**src/rtl/winner_scan_nxn_pkg.sv**
```systemverilog
// winner_scan_nxn_pkg: cell codes, FSM states and scan directions for the board engine.
// Revision 1.0
`default_nettype none
package winner_scan_nxn_pkg;

  typedef enum logic [2:0] {
    ST_IDLE  = 3'd0,
    ST_CHECK = 3'd1,
    ST_SCAN  = 3'd2,
    ST_PAD   = 3'd3,
    ST_DONE  = 3'd4
  } state_t;

  localparam logic [1:0] CELL_EMPTY = 2'b00;
  localparam logic [1:0] CELL_X     = 2'b01;
  localparam logic [1:0] CELL_O     = 2'b10;

  localparam logic [1:0] DIR_ROW  = 2'd0;
  localparam logic [1:0] DIR_COL  = 2'd1;
  localparam logic [1:0] DIR_DIAG = 2'd2;
  localparam logic [1:0] DIR_ANTI = 2'd3;

  function automatic logic [1:0] other_player(input logic [1:0] p);
    return (p == CELL_X) ? CELL_O : CELL_X;
  endfunction

endpackage
`default_nettype wire

```
**src/rtl/winner_scan_nxn_line_walker.sv**
```systemverilog
// winner_scan_nxn_line_walker: maps (row, col, direction, offset) to an on-board flag and flat cell index.
// Revision 1.0
`default_nettype none
module winner_scan_nxn_line_walker
  import winner_scan_nxn_pkg::*;
#(
  parameter int N  = 4,
  parameter int RW = $clog2(N),
  parameter int CW = RW + 2,
  parameter int IW = $clog2(N * N)
) (
  input  logic [RW-1:0]        i_row,
  input  logic [RW-1:0]        i_col,
  input  logic [1:0]           i_dir,
  input  logic signed [CW-1:0] i_off,
  output logic                 o_on_board,
  output logic [IW-1:0]        o_idx
);

  localparam logic signed [CW-1:0] C_N    = CW'(N);
  localparam logic signed [CW-1:0] C_ZERO = '0;

  logic signed [CW-1:0] w_r;
  logic signed [CW-1:0] w_c;

  always_comb begin
    w_r = $signed({2'b00, i_row});
    w_c = $signed({2'b00, i_col});
    unique case (i_dir)
      DIR_ROW:  w_c = w_c + i_off;
      DIR_COL:  w_r = w_r + i_off;
      DIR_DIAG: begin
        w_r = w_r + i_off;
        w_c = w_c + i_off;
      end
      default: begin
        w_r = w_r + i_off;
        w_c = w_c - i_off;
      end
    endcase
    o_on_board = (w_r >= C_ZERO) && (w_r < C_N) && (w_c >= C_ZERO) && (w_c < C_N);
    // Index is only meaningful when on-board; the caller pads the board so any value is safe.
    o_idx = IW'(int'(w_r) * N + int'(w_c));
  end

endmodule
`default_nettype wire

```
**src/rtl/winner_scan_nxn.sv**
```systemverilog
// winner_scan_nxn: N x N K-in-a-row board engine; walks the 4 lines through each move at fixed latency.
// Revision 1.0
`default_nettype none
module winner_scan_nxn
  import winner_scan_nxn_pkg::*;
#(
  parameter int N            = 4,
  parameter int K            = 4,
  parameter int ENFORCE_TURN = 1
) (
  input  logic                   clk,
  input  logic                   rst_n,
  input  logic                   i_clear,
  input  logic                   i_move_valid,
  output logic                   o_move_ready,
  input  logic [$clog2(N)-1:0]   i_move_row,
  input  logic [$clog2(N)-1:0]   i_move_col,
  input  logic [1:0]             i_move_who,
  output logic                   o_result_valid,
  output logic                   o_win,
  output logic [1:0]             o_who,
  output logic                   o_draw,
  output logic                   o_illegal,
  output logic                   o_game_over,
  output logic [2*N*N-1:0]       o_board
);

  localparam int RW    = $clog2(N);
  localparam int CW    = RW + 2;
  localparam int IW    = $clog2(N * N);
  localparam int NCELL = N * N;
  localparam int NPAD  = 1 << IW;
  localparam int RUNW  = $clog2(K + 1);
  localparam int CNTW  = $clog2(N * N + 1);

  localparam logic signed [CW-1:0] C_OFF_LO  = CW'(-(K - 1));
  localparam logic signed [CW-1:0] C_OFF_HI  = CW'(K - 1);
  localparam logic signed [CW-1:0] C_OFF_ONE = CW'(1);
  localparam logic [RUNW-1:0]      C_K       = RUNW'(K);
  localparam logic [RUNW-1:0]      C_KM1     = RUNW'(K - 1);
  localparam logic [CNTW-1:0]      C_FULL    = CNTW'(NCELL);

  state_t               r_state;
  state_t               w_next;
  logic [2*NCELL-1:0]   r_board;
  logic [RW-1:0]        r_row;
  logic [RW-1:0]        r_col;
  logic [1:0]           r_who;
  logic [1:0]           r_turn;
  logic [1:0]           r_dir;
  logic signed [CW-1:0] r_off;
  logic [RUNW-1:0]      r_run;
  logic                 r_hit;
  logic                 r_pend_illegal;
  logic [CNTW-1:0]      r_cnt;
  logic                 r_win;
  logic [1:0]           r_win_who;
  logic                 r_draw;
  logic                 r_illegal;
  logic                 r_result_valid;

  logic [2*NPAD-1:0]    w_board_ext;
  logic                 w_accept;
  logic                 w_on;
  logic [IW-1:0]        w_idx;
  logic [IW-1:0]        w_chk_idx;
  logic [1:0]           w_cell;
  logic [1:0]           w_chk_cell;
  logic                 w_illegal;
  logic                 w_match;
  logic                 w_last_off;
  logic                 w_last_step;

  winner_scan_nxn_line_walker #(.N(N)) u_walker (
    .i_row      (r_row),
    .i_col      (r_col),
    .i_dir      (r_dir),
    .i_off      (r_off),
    .o_on_board (w_on),
    .o_idx      (w_idx)
  );

  // Board padded to a power-of-two cell count so any computed index stays in range.
  assign w_board_ext = (2*NPAD)'(r_board);
  assign w_chk_idx   = IW'(int'(r_row) * N + int'(r_col));
  assign w_cell      = w_board_ext[2*w_idx +: 2];
  assign w_chk_cell  = w_board_ext[2*w_chk_idx +: 2];
  assign w_accept    = i_move_valid && (r_state == ST_IDLE) && !i_clear;
  assign w_match     = (r_state == ST_SCAN) && w_on && (w_cell == r_who);
  assign w_last_off  = (r_off == C_OFF_HI);
  assign w_last_step = w_last_off && (r_dir == DIR_ANTI);

  assign w_illegal = (int'(r_row) >= N) || (int'(r_col) >= N) ||
                     (w_chk_cell != CELL_EMPTY) ||
                     (r_who == CELL_EMPTY) || (r_who == 2'b11) ||
                     o_game_over ||
                     ((ENFORCE_TURN != 0) && (r_who != r_turn));

  always_ff @(posedge clk or negedge rst_n) begin
    if (!rst_n) r_state <= ST_IDLE;
    else        r_state <= w_next;
  end

  always_comb begin
    w_next = r_state;
    unique case (r_state)
      ST_IDLE:  if (w_accept) w_next = ST_CHECK;
      ST_CHECK: w_next = w_illegal ? ST_PAD : ST_SCAN;
      ST_SCAN,
      ST_PAD:   if (w_last_step) w_next = ST_DONE;
      ST_DONE:  w_next = ST_IDLE;
      default:  w_next = ST_IDLE;
    endcase
    if (i_clear) w_next = ST_IDLE;
  end

  always_ff @(posedge clk or negedge rst_n) begin
    if (!rst_n) begin
      r_board <= '0; r_row <= '0; r_col <= '0; r_who <= CELL_EMPTY;
      r_turn <= CELL_X; r_dir <= DIR_ROW; r_off <= C_OFF_LO; r_run <= '0;
      r_hit <= 1'b0; r_pend_illegal <= 1'b0; r_cnt <= '0; r_win <= 1'b0;
      r_win_who <= CELL_EMPTY; r_draw <= 1'b0; r_illegal <= 1'b0; r_result_valid <= 1'b0;
    end else if (i_clear) begin
      r_board <= '0; r_row <= '0; r_col <= '0; r_who <= CELL_EMPTY;
      r_turn <= CELL_X; r_dir <= DIR_ROW; r_off <= C_OFF_LO; r_run <= '0;
      r_hit <= 1'b0; r_pend_illegal <= 1'b0; r_cnt <= '0; r_win <= 1'b0;
      r_win_who <= CELL_EMPTY; r_draw <= 1'b0; r_illegal <= 1'b0; r_result_valid <= 1'b0;
    end else begin
      r_result_valid <= 1'b0;
      unique case (r_state)
        ST_IDLE: begin
          if (w_accept) begin
            r_row <= i_move_row;
            r_col <= i_move_col;
            r_who <= i_move_who;
          end
        end
        ST_CHECK: begin
          r_pend_illegal <= w_illegal;
          r_dir          <= DIR_ROW;
          r_off          <= C_OFF_LO;
          r_run          <= '0;
          r_hit          <= 1'b0;
          if (!w_illegal) begin
            r_board[2*w_chk_idx +: 2] <= r_who;
            r_cnt                     <= r_cnt + CNTW'(1);
            r_turn                    <= other_player(r_turn);
          end
        end
        ST_SCAN, ST_PAD: begin
          if (w_match && (r_run == C_KM1)) r_hit <= 1'b1;
          if (w_last_off) begin
            r_off <= C_OFF_LO;
            r_dir <= r_dir + 2'd1;
            r_run <= '0;
          end else begin
            r_off <= r_off + C_OFF_ONE;
            if (!w_match)          r_run <= '0;
            else if (r_run != C_K) r_run <= r_run + RUNW'(1);
          end
        end
        ST_DONE: begin
          r_result_valid <= 1'b1;
          r_illegal      <= r_pend_illegal;
          if (!r_pend_illegal) begin
            if (r_hit) begin
              r_win     <= 1'b1;
              r_win_who <= r_who;
            end else if (r_cnt == C_FULL) begin
              r_draw <= 1'b1;
            end
          end
        end
        default: ;
      endcase
    end
  end

  assign o_move_ready   = (r_state == ST_IDLE);
  assign o_result_valid = r_result_valid;
  assign o_win          = r_win;
  assign o_who          = r_win_who;
  assign o_draw         = r_draw;
  assign o_illegal      = r_illegal;
  assign o_game_over    = r_win | r_draw;
  assign o_board        = r_board;

endmodule
`default_nettype wire
```
**config.mk**
```make
export PLATFORM = ihp-sg13g2
export DESIGN_NAME = winner_scan_nxn
export DESIGN_NICKNAME = d
export VERILOG_FILES = /design/src/rtl/winner_scan_nxn_pkg.sv /design/src/rtl/winner_scan_nxn_line_walker.sv /design/src/rtl/winner_scan_nxn.sv
export SDC_FILE = /design/constraint.sdc
export NUM_CORES = 1
export LEC_CHECK = 0
export ABC_AREA = 1
export BUFFER_PORTS_ARGS = -buffer_cell sg13g2_buf_2
export CAP_MARGIN = 10
export CORE_AREA = 18 18 129 132
export CTS_BUF_LIST = sg13g2_buf_8
export DETAILED_ROUTE_END_ITERATION = 12
export DIE_AREA = 0 0 147 150
export PLACE_DENSITY = 0.83
export SLEW_MARGIN = 20
export SYNTH_ARGS = -nofsm -noshare
export SYNTH_HDL_FRONTEND = slang
export SYNTH_SLANG_ARGS = --single-unit
```
**constraint.sdc**
```tcl
create_clock -name clk -period 2.4 [get_ports clk]
set_clock_uncertainty 0.05 [all_clocks]
set_input_delay 0.24 -clock clk [delete_from_list [all_inputs] [get_ports clk]]
set_output_delay 0.24 -clock clk [all_outputs]
set_load 0.02 [all_outputs]
```
[Word level (Yosys, flattened, before mapping)]
Cells that the tools add are included.
Storage, ports and cells
  bits in registers: 65
  bits of input ports: 10
Operators by class
  shifts and indexed selects: 4
  mux-type cells: 60
  order comparisons: 4
  equality and inequality tests: 23
  $add $sub $neg: 10
  reduce and logical (&&, ||, !) cells: 35
  bitwise logic cells: 1
Operators by type and width (count)
  $mux 32: 3
  $shiftx 32x6->2: 2
  $mux 2: 19
  $neg 5->34: 1
  $shift 2x34->32 const A: 1
  $shiftx 2x34->32: 1
  $bwmux 32: 1
  $mux 3: 7
  $mux 1: 18
  $pmux 4 s2: 2
  $mux 5: 3
  $reduce_bool 2->1: 7
  $mux 4: 3
  $ne 3x3->1 const B: 4
  $reduce_and 2->1: 6
  $eq 3x2->1 const B: 3
  $logic_and 1x1->1: 9
  $pmux 3 s3: 1
  $add 3x4->4: 2
  $ge 4x1->1 const B: 2
  $lt 4x4->1 const B: 2
  $eq 2x2->1 const B: 3
  $ne 2x2->1 const B: 3
  $pmux 3 s2: 1
  other kinds (27): 33

[Longest topological paths before layout]
Gate-level depths: netlist of run 1.
  depth in word-level cells: 12
  gate-level depth with buffers: 22

[Hierarchy]
A second synthesis of run 1 with hierarchy kept.
Second synthesis, totals
  cells, all modules: 596
  area, all modules: 7573.3 µm²
By module, submodules not included
  winner_scan_nxn: area each 6961.8 µm², cells an instance 529, instances 1
  winner_scan_nxn_line_walker: area each 611.5 µm², cells an instance 67, instances 1

[Worst setup path after synthesis of run 1]
OpenSTA, ideal clock, no wires.
  path type: register -> register
  from: register r_off[0]
  to: register r_run[2]
  library setup time: 0.120 ns
  required time: 2.230 ns
  setup slack: 0.527 ns
  data arrival time: 1.703 ns
  stages on the path, launching flop included: 22
  buffers on the path: 2
  cells stage by stage: dfrbpq_1 > buf_16 > xnor2_1 > nand2_2 > nand3_1 > a21oi_2 > inv_2 > nand2b_2 > nand4_1 > inv_2 > nand3_1 > buf_4 > nand3_1 > nand3_1 > nand3_1 > nand2_1 > nand2_2 > nor2b_2 > nand4_1 > nand2_2 > nand2_1 > nand2_1
Between the ends
  word-level cells in the longest chain between the ends: 12
  elaborated cells between the ends (all ways): 24
  those cells by class: add/sub: 4; order compare: 4; eq/ne: 3; shift: 1; mux: 6; reduce/logical: 6
Ends and longest elaborated chain
  start, declared: line winner_scan_nxn.sv:51  | logic signed [CW-1:0] r_off;
  start signal, assigned: line winner_scan_nxn.sv:157  | r_off <= r_off + C_OFF_ONE;
  parallel branches: the longest is 12 deep, another holds $sub 3x4->4
  end signal, assigned: line winner_scan_nxn.sv:159  | else if (r_run != C_K) r_run <= r_run + RUNW'(1);
  end, declared: line winner_scan_nxn.sv:52  | logic [RUNW-1:0] r_run;
Parallel ways; which one is timed is not known.
A chain may end at the register's enable or synchronous reset.

[Final worst setup path of run 1]
  from: register r_off[0]
  to: register r_run[1]
The elaborated chain is that of the path after synthesis.

==> results of run 1 <==
## cell usage after synthesis (4+ instances only)
master     n  area share (%)
o21ai_1   82              10
nand2_1   75             7.5
inv_1     71             5.3
dfrbpq_1  65              44
nand3_1   65             8.1
nor2_1    46             4.6
a21oi_1   30             3.8
nor3_1    17             2.1
nand4_1   15             2.3
nand2b_1  14             1.8
buf_1     10             1.0
nand2_2    9             1.4
xnor2_1    9             1.8
buf_2      8             1.0
and2_1     4            0.50
## power by group through the flow
stage | Clock [mW] | Sequential [mW] | Combinational, mW
3_3_place_gp | 0 | 1.67 | 1.51
4_1_cts | 0.877 | 1.66 | 1.59
2_1_floorplan | 0 | 1.64 | 1.38
6_report | 0.866 | 1.66 | 1.68
5_1_grt | 0.929 | 1.67 | 1.84
3_5_place_dp | 0 | 1.68 | 1.58
## critical path, delay by kind of cell, from the launching register on
kind / cells / cell delay (ps)
xor gates and xnor gates: 2 / 240
and+or+nand+nor: 13 / 1250
DFF: 1 / 220
buffers and inverters: 2 / 280
## path summary, 6_finish.rpt
| check | start | endpoint | slack, ps |
|---|---|---|---|
| max | r_off[0] | r_run[1] | 230 |
| min | i_move_who[0] | r_who[0] | 140 |
| max reg2reg | r_off[0] | r_run[1] | 230 |
| min reg2reg | r_run[1] | r_run[1] | 260 |
| max in group asynchronous | rst_n | r_row[0] | 1460 |
| min in group asynchronous | rst_n | r_cnt[3] | 200 |
## per-stage QoR
stage / instance area [um2] / hold slack, ps / power (mW) / util, %
2_1_floorplan: 7240 / 223 / 3.02 / -
5_1_grt: 8170 / 123 / 4.45 / 67.5
4_1_cts: 8140 / 130 / 4.13 / 67.3
6_report: 8170 / 142 / 4.21 / 67.5
3_5_place_dp: 7660 / 244 / 3.25 / 63.3
3_3_place_gp: 7660 / 231 / 3.18 / 63.3
## placed cells by master (no fill, tap or decap), drive strengths merged
cell type | netlist | final
nor4 | 2 | 2
and3 | 2 | 2
nand2b | 15 | 15
inv | 73 | 88
nand2 | 84 | 84
buf | 21 | 95
and2 | 4 | 4
nand4 | 15 | 15
nand3 | 65 | 65
nor2 | 48 | 48
a21oi | 32 | 32
dfrbpq | 65 | 65
xor2 | 2 | 2
xnor2 | 9 | 9
nor2b | 4 | 4
mux2 | 2 | 2
o21ai | 82 | 82
nor3 | 18 | 18
## layer usage
layer   up-vias  track usage [%]  wire [um]
Metal5        -                0         45
Metal4        6            0.301        889
Metal3      173             14.9       6540
Metal2     1848             26.6       8220
Metal1     2018                -          -
## timing repair
action	CTS	global route
setup endpoints to repair	0	4
setup buffers	0	2
endpoints found under the hold margin	0	0
## final cells by class
type	count	area (um2)
fillers	608	3930
multi-input cells	384	3430
flip-flops and latches	65	3180
repair buffers	78	675
clock buffers	17	401
inverters	73	401
clock inverters	15	81.6
## registers in the layout (all words and copies together) (netlist names), 2 cells and up
signal and cells:
r_cnt 5, r_state 3, r_dir 2, r_off 4, r_run 3, r_turn 2, r_who 2, o_who 2
o_board 32, r_col 2, r_row 2
## logic make-up after synthesis
logic type,synth area share [%]
buffers and inverters,8.69
muxes,0.501
and+or+nand+nor,30.2
DFF,44.0
AOI/OAI and AO/OA,14.4
xor gates and xnor gates,2.20
==> results.sh, run 1 <==
export IMPL_dp_slack_ps=149
export IMPL_arrival_ps=2230
export IMPL_min_path_cells=3
export IMPL_tap_cells=0
export IMPL_period_share_pct=90.6
export IMPL_grt_util_all_layers_pct=10.1
export IMPL_grt_pass1_vias=3855
export IMPL_netlist_instances=543
export IMPL_internal_power_mw=2.72
export IMPL_routed_wl_mm=15.7
export IMPL_slew_headroom_pct=81.9
export IMPL_gr_total_overflow=0
export IMPL_core_um2=12100
export IMPL_syn_area_um2=7240
export IMPL_fin_cells=632
export IMPL_yosys_warnings=1
export IMPL_leakage_nw=289
export IMPL_clkTransAtPathRegs_ps=30
export IMPL_max_stage_delay_ps=220
export IMPL_fmax_ghz=0.460
export IMPL_hp_class="in2reg"
export IMPL_r2r_cells=17
export IMPL_area_growth_syn_to_layout_pct=12.8
export IMPL_min_period_ps=2170
export IMPL_clock_tree_htree_level_count=4
export IMPL_drt_first_pass_iters=4
export IMPL_drv_fanout=1
export IMPL_root_buffer="buf_8"
export IMPL_setup_viol=0
export IMPL_drive_gt1_share_pct=14.2
export IMPL_pwr_share_seq_pct=39.5
export IMPL_fin_ws_ps=226
export IMPL_dp_cells=598
export IMPL_irDropWorstVdd_uv=12500
export IMPL_violations="fanout limit"
export IMPL_antenna_found_initial=0
export IMPL_hold_viol_final=0
export IMPL_wire_per_inst_um=24.8
export IMPL_endpoint_kind="flop"
export IMPL_vias=4045
export IMPL_cts_resized_gates=0
export IMPL_outcome="finished with violations"
export IMPL_chipHeight_um=150
export IMPL_cts_buffer_depth=2
export IMPL_p_comb_share_pct=39.9
export IMPL_p_switching_mw=1.48
export IMPL_critPathKind="reg2reg"
export IMPL_path_max_fanout=8
export IMPL_cts_hold_buf=0
export IMPL_die_w_um=147
export IMPL_cp_start_kind="flop"
export IMPL_tightest_slew_ps=454
export IMPL_dp_hpwl_mm=12.4
export IMPL_synth_distinct_cells=29
export IMPL_clock_latency_ps=230
export IMPL_crit_chain="buf_1 -> nand2_1 -> nand2_1 -> xnor2_1 -> nand2b_2 -> nand4_1 -> nand3_1 -> buf_4 -> nand3_1 -> nand3_1 -> nand3_1 -> nand2_2 -> xnor2_1 -> nand4_1 -> nand2_2 -> nand2_1 -> nand2_1"
export IMPL_num_io_pins=50
export IMPL_start_util_pct=59.9
export IMPL_row_count=29
export IMPL_avgSynthCellArea_um2=13.3
export IMPL_synth_seq_cells=65
export IMPL_fin_nets=629
export IMPL_syn_nets=553
export IMPL_finalSetupTns_ps=0
export IMPL_finalWeightedCongestion=0.484
export IMPL_die_area_um2=22100
export IMPL_swShare_pct=35.3
export IMPL_slew_viol_final=0
export IMPL_p_per_area_nw_per_um2=515
export IMPL_rsz0062_at_grt="false"
export IMPL_crit_path_top_delay_cell="dfrbpq_1"
export IMPL_numCtsBuffers=17
export IMPL_first_iter_violations=338
export IMPL_cts_sinks=65
export IMPL_grt_pass1_wl_mm=24.7
export IMPL_p_clk_share_pct=20.6
export IMPL_tritoncts="done"
export IMPL_maxCapViolCount=0
export IMPL_vias_per_cell=6.40
export IMPL_seq_area_frac_synth_pct=44.0
export IMPL_n_antenna_cell=0
export IMPL_drcViolationCount=0
export IMPL_ys_flop_type="dfrbpq_1"
export IMPL_io_buffers=49
export IMPL_ant_nets=0
export IMPL_grt_max_degree=17
export IMPL_cp_required_ps=2460
No activity file was read; power rests on OpenSTA's default activity.
==> run 2, diff against run 1 <==
--- a/config.mk
+++ b/config.mk
@@ -8,11 +8,11 @@
 export ABC_AREA = 1
 export BUFFER_PORTS_ARGS = -buffer_cell sg13g2_buf_2
 export CAP_MARGIN = 10
-export CORE_AREA = 18 18 129 132
+export CORE_AREA = 18 18 135 138
 export CTS_BUF_LIST = sg13g2_buf_8
 export DETAILED_ROUTE_END_ITERATION = 12
-export DIE_AREA = 0 0 147 150
-export PLACE_DENSITY = 0.83
+export DIE_AREA = 0 0 153 156
+export PLACE_DENSITY = 0.8
 export SLEW_MARGIN = 20
 export SYNTH_ARGS = -nofsm -noshare
 export SYNTH_HDL_FRONTEND = slang
==> constraint.sdc (replaced) <==
create_clock -name clk -period 1.91 [get_ports clk]
set_clock_uncertainty 0.05 [all_clocks]
set_input_delay 0.191 -clock clk [delete_from_list [all_inputs] [get_ports clk]]
set_output_delay 0.191 -clock clk [all_outputs]
set_load 0.02 [all_outputs]
==> results.sh, run 2 (synthesis gave the netlist of run 1 again) <==
export IMPL_fin_nets=681
export IMPL_fmax_ghz=0.476
export IMPL_clock_latency_ps=220
export IMPL_dr_wl_metal3_mm=6.68
export IMPL_dp_hpwl_mm=12.5
export IMPL_gr_total_overflow=0
export IMPL_clock_tree_htree_level_count=4
export IMPL_postLayoutCellArea_um2=8700
export IMPL_grt_max_degree=17
export IMPL_grt_pass1_wl_mm=25.8
export IMPL_die_area_um2=23900
export IMPL_routed_wl_mm=16.3
export IMPL_root_buffer="buf_8"
export IMPL_hp_class="in2reg"
export IMPL_cp_start_kind="flop"
export IMPL_drcViolationCount=0
export IMPL_grt_pass1_vias=4183
export IMPL_fin_util_pct=63.7
export IMPL_clkTransAtPathRegs_ps=30
export IMPL_place_area_um2=7950
export IMPL_grt_util_all_layers_pct=9.37
export IMPL_min_period_ps=2100
export IMPL_vias=4301
export IMPL_drt_first_pass_iters=4
export IMPL_violations="fanout limit, setup timing"
export IMPL_finalWeightedCongestion=0.511
export IMPL_drv_fanout=1
export IMPL_drt_metal2_wl_mm=8.32
export IMPL_final_common_cell="o21ai_1"
export IMPL_largest_register_ffs=32
export IMPL_vias_per_cell=6.29
export IMPL_tap_cells=0
export IMPL_cp_required_ps=1960
export IMPL_fin_ws_ps=-191
export IMPL_critPathKind="reg2reg"
export IMPL_cts_buffer_depth=2
export IMPL_cts_sinks=65
export IMPL_core_um2=13700
export IMPL_ant_nets=0
export IMPL_antenna_found_initial=0
export IMPL_leakage_nw=357
export IMPL_arrival_ps=2150
export IMPL_first_iter_violations=386
export IMPL_row_count=31
export IMPL_slew_headroom_pct=83.8
export IMPL_n_antenna_cell=0
export IMPL_start_util_pct=53.0
export IMPL_route_metal4_wl_mm=1.28
export IMPL_numCtsBuffers=17
export IMPL_die_w_um=153
export IMPL_final_cell_mix="o21ai_1 (82), inv_1 (80), nand2_1 (73)"
export IMPL_maxCapViolCount=0
export IMPL_wire_per_inst_um=23.8
export IMPL_tightest_slew_ps=407
export IMPL_outcome="finished with violations"
export IMPL_slew_viol_final=0
export IMPL_tritoncts="done"
export IMPL_num_io_pins=50
export IMPL_io_buffers=49
export IMPL_path_max_fanout=8
export IMPL_area_growth_syn_to_layout_pct=20.1
export IMPL_setup_viol=4
export IMPL_chipHeight_um=156
export IMPL_drive_gt1_share_pct=17.3
export IMPL_period_share_pct=110
export IMPL_p_per_area_nw_per_um2=639
export IMPL_dp_slack_ps=-162
export IMPL_rsz0062_at_grt="true"
export IMPL_cts_hold_buf=0
export IMPL_irDropWorstVdd_uv=19400
export IMPL_hold_viol_final=0
export IMPL_endpoint_kind="flop"
-- run 2: cell types whose count changed in the layout (fill, tap and decap cells not counted), moves of 5 or more --
cell,change
inv_2,+6
inv_1,-6
buf_1,+43
buf_8,+5
-- run 2: critical path, stage by stage (launching register included) --
cell,delay (ps)
dfrbpq_2,200
xnor2_1,120
nand2_2,60
nand3_1,110
a21oi_2,130
inv_2,50
nand2b_2,40
nand4_1,110
buf_2,120
nand3_1,50
buf_2,120
nand3_1,110
nand3_1,60
nand3_1,110
nand3_1,90
nand2_1,80
nor2b_2,70
nand4_1,130
nand2_2,70
nand2_1,60
nand2_1,40
-- run 2: report_power, final --
part | internal [mW] | total, mW | switching [mW]
Combinational | 0.933 | 2.40 | 1.46
Clock | 0.670 | 1.08 | 0.413
Sequential | 2.01 | 2.08 | 0.0752
-- run 2: stage by stage --
step	instances	TNS (ps)	hold slack (ps)	total power, mW
2_1_floorplan	543	0	223	3.80
3_3_place_gp	628	-23.3	236	4.20
3_5_place_dp	628	-579	250	4.29
4_1_cts	662	-806	74.3	5.45
5_1_grt	684	-1800	75.1	5.85
6_report	684	-682	87.7	5.56
-- run 2: area by class of cell --
cell class	instances	area [um2]
timing repair buffer	130	1140
inverter	73	412
multi-input combinational	384	3470
sequential	65	3190
fill	718	4970
clock inverter	15	81.6
clock buffer	17	401
-- run 2: worst paths after layout --
path | startpoint | to | slack (ps) | cells past startpoint
max in group asynchronous | rst_n | o_board[28] | 1160 | 3
setup / recovery | r_off[1] | r_run[2] | -190 | 20
setup reg to reg | r_off[1] | r_run[2] | -190 | 20
min in group asynchronous | rst_n | o_board[18] | 140 | 1
hold / removal | i_clear | o_result_valid | 90 | 2
hold reg to reg | r_cnt[3] | r_cnt[3] | 260 | 2
-- run 2: layer usage --
layer | vias to the layer above | global-route usage [%] | share of wire, %
Metal1 | 2131 | - | -
Metal2 | 1957 | 24.4 | 51
Metal3 | 213 | 13.9 | 41
Metal4 | 0 | 0.768 | 7.9
Metal5 | - | 0 | 0
-- run 2: repair_timing --
item                       in CTS  in global routing
setup endpoints to repair      14                 38
pin swaps                      10                 16
resized for setup               2                 21
setup buffers                   2                 22
hold endpoints to repair        0                  0
gates cloned                    0                  0
==> run 3, diff against run 2 <==
--- a/config.mk
+++ b/config.mk
@@ -6,13 +6,14 @@
 export NUM_CORES = 1
 export LEC_CHECK = 0
 export ABC_AREA = 1
-export BUFFER_PORTS_ARGS = -buffer_cell sg13g2_buf_2
 export CAP_MARGIN = 10
-export CORE_AREA = 18 18 135 138
+export CORE_AREA = 18 18 126 129
 export CTS_BUF_LIST = sg13g2_buf_8
 export DETAILED_ROUTE_END_ITERATION = 12
-export DIE_AREA = 0 0 153 156
-export PLACE_DENSITY = 0.8
+export DIE_AREA = 0 0 144 147
+export DONT_BUFFER_PORTS = 1
+export PLACE_DENSITY = 0.83
+export RECOVER_POWER = 25
 export SLEW_MARGIN = 20
 export SYNTH_ARGS = -nofsm -noshare
 export SYNTH_HDL_FRONTEND = slang
==> constraint.sdc (replaced) <==
create_clock -name clk -period 2.4 [get_ports clk]
set_clock_uncertainty 0.05 [all_clocks]
set_input_delay 0.24 -clock clk [delete_from_list [all_inputs] [get_ports clk]]
set_output_delay 0.24 -clock clk [all_outputs]
set_load 0.02 [all_outputs]
==> results.sh, run 3 (synthesis gave the netlist of run 1 again) <==
export IMPL_row_count=29
export IMPL_core_um2=11800
export IMPL_cp_required_ps=2460
export IMPL_drive_gt1_share_pct=7.02
export IMPL_root_buffer="buf_8"
export IMPL_die_area_um2=21200
export IMPL_num_io_pins=50
export IMPL_grt_util_metal4_pct=0.976
export IMPL_fin_ws_ps=135
export IMPL_cp_num_buf_inv=2
export IMPL_critPathLaunch="r_off[0]"
export IMPL_dp_cells=536
export IMPL_clock_tree_htree_level_count=4
export IMPL_hold_viol_final=0
export IMPL_clkTransAtPathRegs_ps=30
export IMPL_fmax_ghz=0.441
export IMPL_dp_hpwl_mm=11.3
export IMPL_max_stage_delay_ps=240
export IMPL_grt_util_all_layers_pct=9.92
export IMPL_tap_cells=0
export IMPL_fin_util_pct=64.8
export IMPL_cp_top_family="simple AND/OR/NAND/NOR gates"
export IMPL_period_share_pct=94.4
export IMPL_setup_viol=0
export IMPL_critPathKind="reg2reg"
export IMPL_n_antenna_cell=0
export IMPL_finalSetupTns_ps=0
export IMPL_drcViolationCount=0
export IMPL_cts_sinks=65
export IMPL_ant_nets=0
export IMPL_fin_nets=567
export IMPL_clock_latency_ps=230
export IMPL_timing_rr_end="r_run[1]"
export IMPL_leakage_nw=302
export IMPL_vias_per_cell=6.89
export IMPL_maxCapViolCount=0
export IMPL_cp_start_kind="flop"
export IMPL_numCtsBuffers=17
export IMPL_start_util_pct=61.5
export IMPL_routed_wl_mm=15.1
export IMPL_cts_hold_buf=0
export IMPL_p_total_mw=4.21
export IMPL_finalWeightedCongestion=0.488
export IMPL_gr_total_overflow=0
export IMPL_r2r_setup_slack_ps=130
export IMPL_top_usage_layer="Metal2"
export IMPL_io_buffers=0
export IMPL_cts_buffer_depth=2
export IMPL_antenna_found_initial=0
export IMPL_path_max_fanout=8
export IMPL_cp_depth=19
export IMPL_final_common_cell="inv_1"
export IMPL_die_w_um=144
export IMPL_arrival_ps=2320
export IMPL_drv_fanout=1
export IMPL_wire_per_inst_um=26.4
export IMPL_slew_headroom_pct=82.2
export IMPL_grt_util_metal2_pct=26.0
export IMPL_timing_critical_path_mode_cell="nand3_1"
export IMPL_violations="fanout limit"
export IMPL_place_area_um2=7120
export IMPL_use_metal3_pct=14.5
export IMPL_fin_hold_ws_ps=19.2
export IMPL_endpoint_kind="flop"
export IMPL_crit_path_top_delay_cell="dfrbpq_1"
export IMPL_area_growth_syn_to_layout_pct=5.36
export IMPL_slew_viol_final=0
export IMPL_crit_chain="buf_2 -> nand2_1 -> o21ai_1 -> xnor2_1 -> nor3_1 -> nor2b_2 -> nand3_1 -> nand3_1 -> buf_4 -> nand3_1 -> nand3_1 -> nand3_1 -> nand3_1 -> nand2_1 -> nor2b_2 -> nand4_1 -> nand2_2 -> nand2_1 -> nand2_1"
export IMPL_min_period_ps=2270
export IMPL_chipHeight_um=147
export IMPL_p_per_area_nw_per_um2=552
export IMPL_tightest_slew_ps=446
export IMPL_irDropWorstVdd_uv=11800
export IMPL_crit_path_end="r_run[1]"
export IMPL_postLayoutCellArea_um2=7630
export IMPL_tritoncts="done"
export IMPL_hp_class="in2reg"
export IMPL_grt_pass1_vias=3711
export IMPL_outcome="finished with violations"
export IMPL_final_cell_mix="inv_1 (86), o21ai_1 (82), nand2_1 (75)"
export IMPL_reg2reg_from="r_off[0]"
export IMPL_vias=3927
export IMPL_largest_register_ffs=32
export IMPL_grt_pass1_wl_mm=23.9
export IMPL_r2r_cells=19
export IMPL_first_iter_violations=335
export IMPL_dp_slack_ps=98.0
export IMPL_drt_first_pass_iters=5
export IMPL_fin_cells=570
export IMPL_grt_max_degree=66
run 3: what timing repair did:
action / in CTS / in global routing
setup buffers: 0 / 2
hold endpoints to repair: 0 / 0
gates resized for setup: 0 / 1
setup endpoints to repair: 0 / 4
run 3: final cells by class:
cell class	count	area, um2
clock buffers	17	401
flip-flops and latches	65	3180
multi-input cells	384	3430
inverters	73	401
clock inverters	15	81.6
repair buffers	16	134
fillers	581	4150
run 3: report_power, final:
group	internal (mW)	switching (mW)	total [mW]
Sequential	1.59	0.0769	1.67
Clock	0.533	0.333	0.867
Combinational	0.584	1.09	1.68
run 3: worst min-delay path by stage:
stage                              start             end  depth (start not counted)
after floorplan                 r_run[1]        r_run[1]                          2
after global placement          r_run[0]        r_run[0]                          2
after detailed placement  r_pend_illegal  r_pend_illegal                          2
after CTS                        i_clear           o_win                          1
after global routing             i_clear           o_win                          1
final                            i_clear           o_win                          1
run 3: worst register-to-register path, stage by stage (launching register included):
cell,delay (ps)
dfrbpq_1,240
buf_2,150
nand2_1,90
o21ai_1,130
xnor2_1,150
nor3_1,90
nor2b_2,60
nand3_1,170
nand3_1,100
buf_4,140
nand3_1,90
nand3_1,60
nand3_1,130
nand3_1,90
nand2_1,70
nor2b_2,70
nand4_1,120
nand2_2,70
nand2_1,60
nand2_1,30
run 3: routing by layer:
layer / vias up / wire length [um]
Metal5: - / 7
Metal3: 215 / 6220
Metal4: 2 / 1270
Metal2: 1813 / 7560
Metal1: 1897 / -
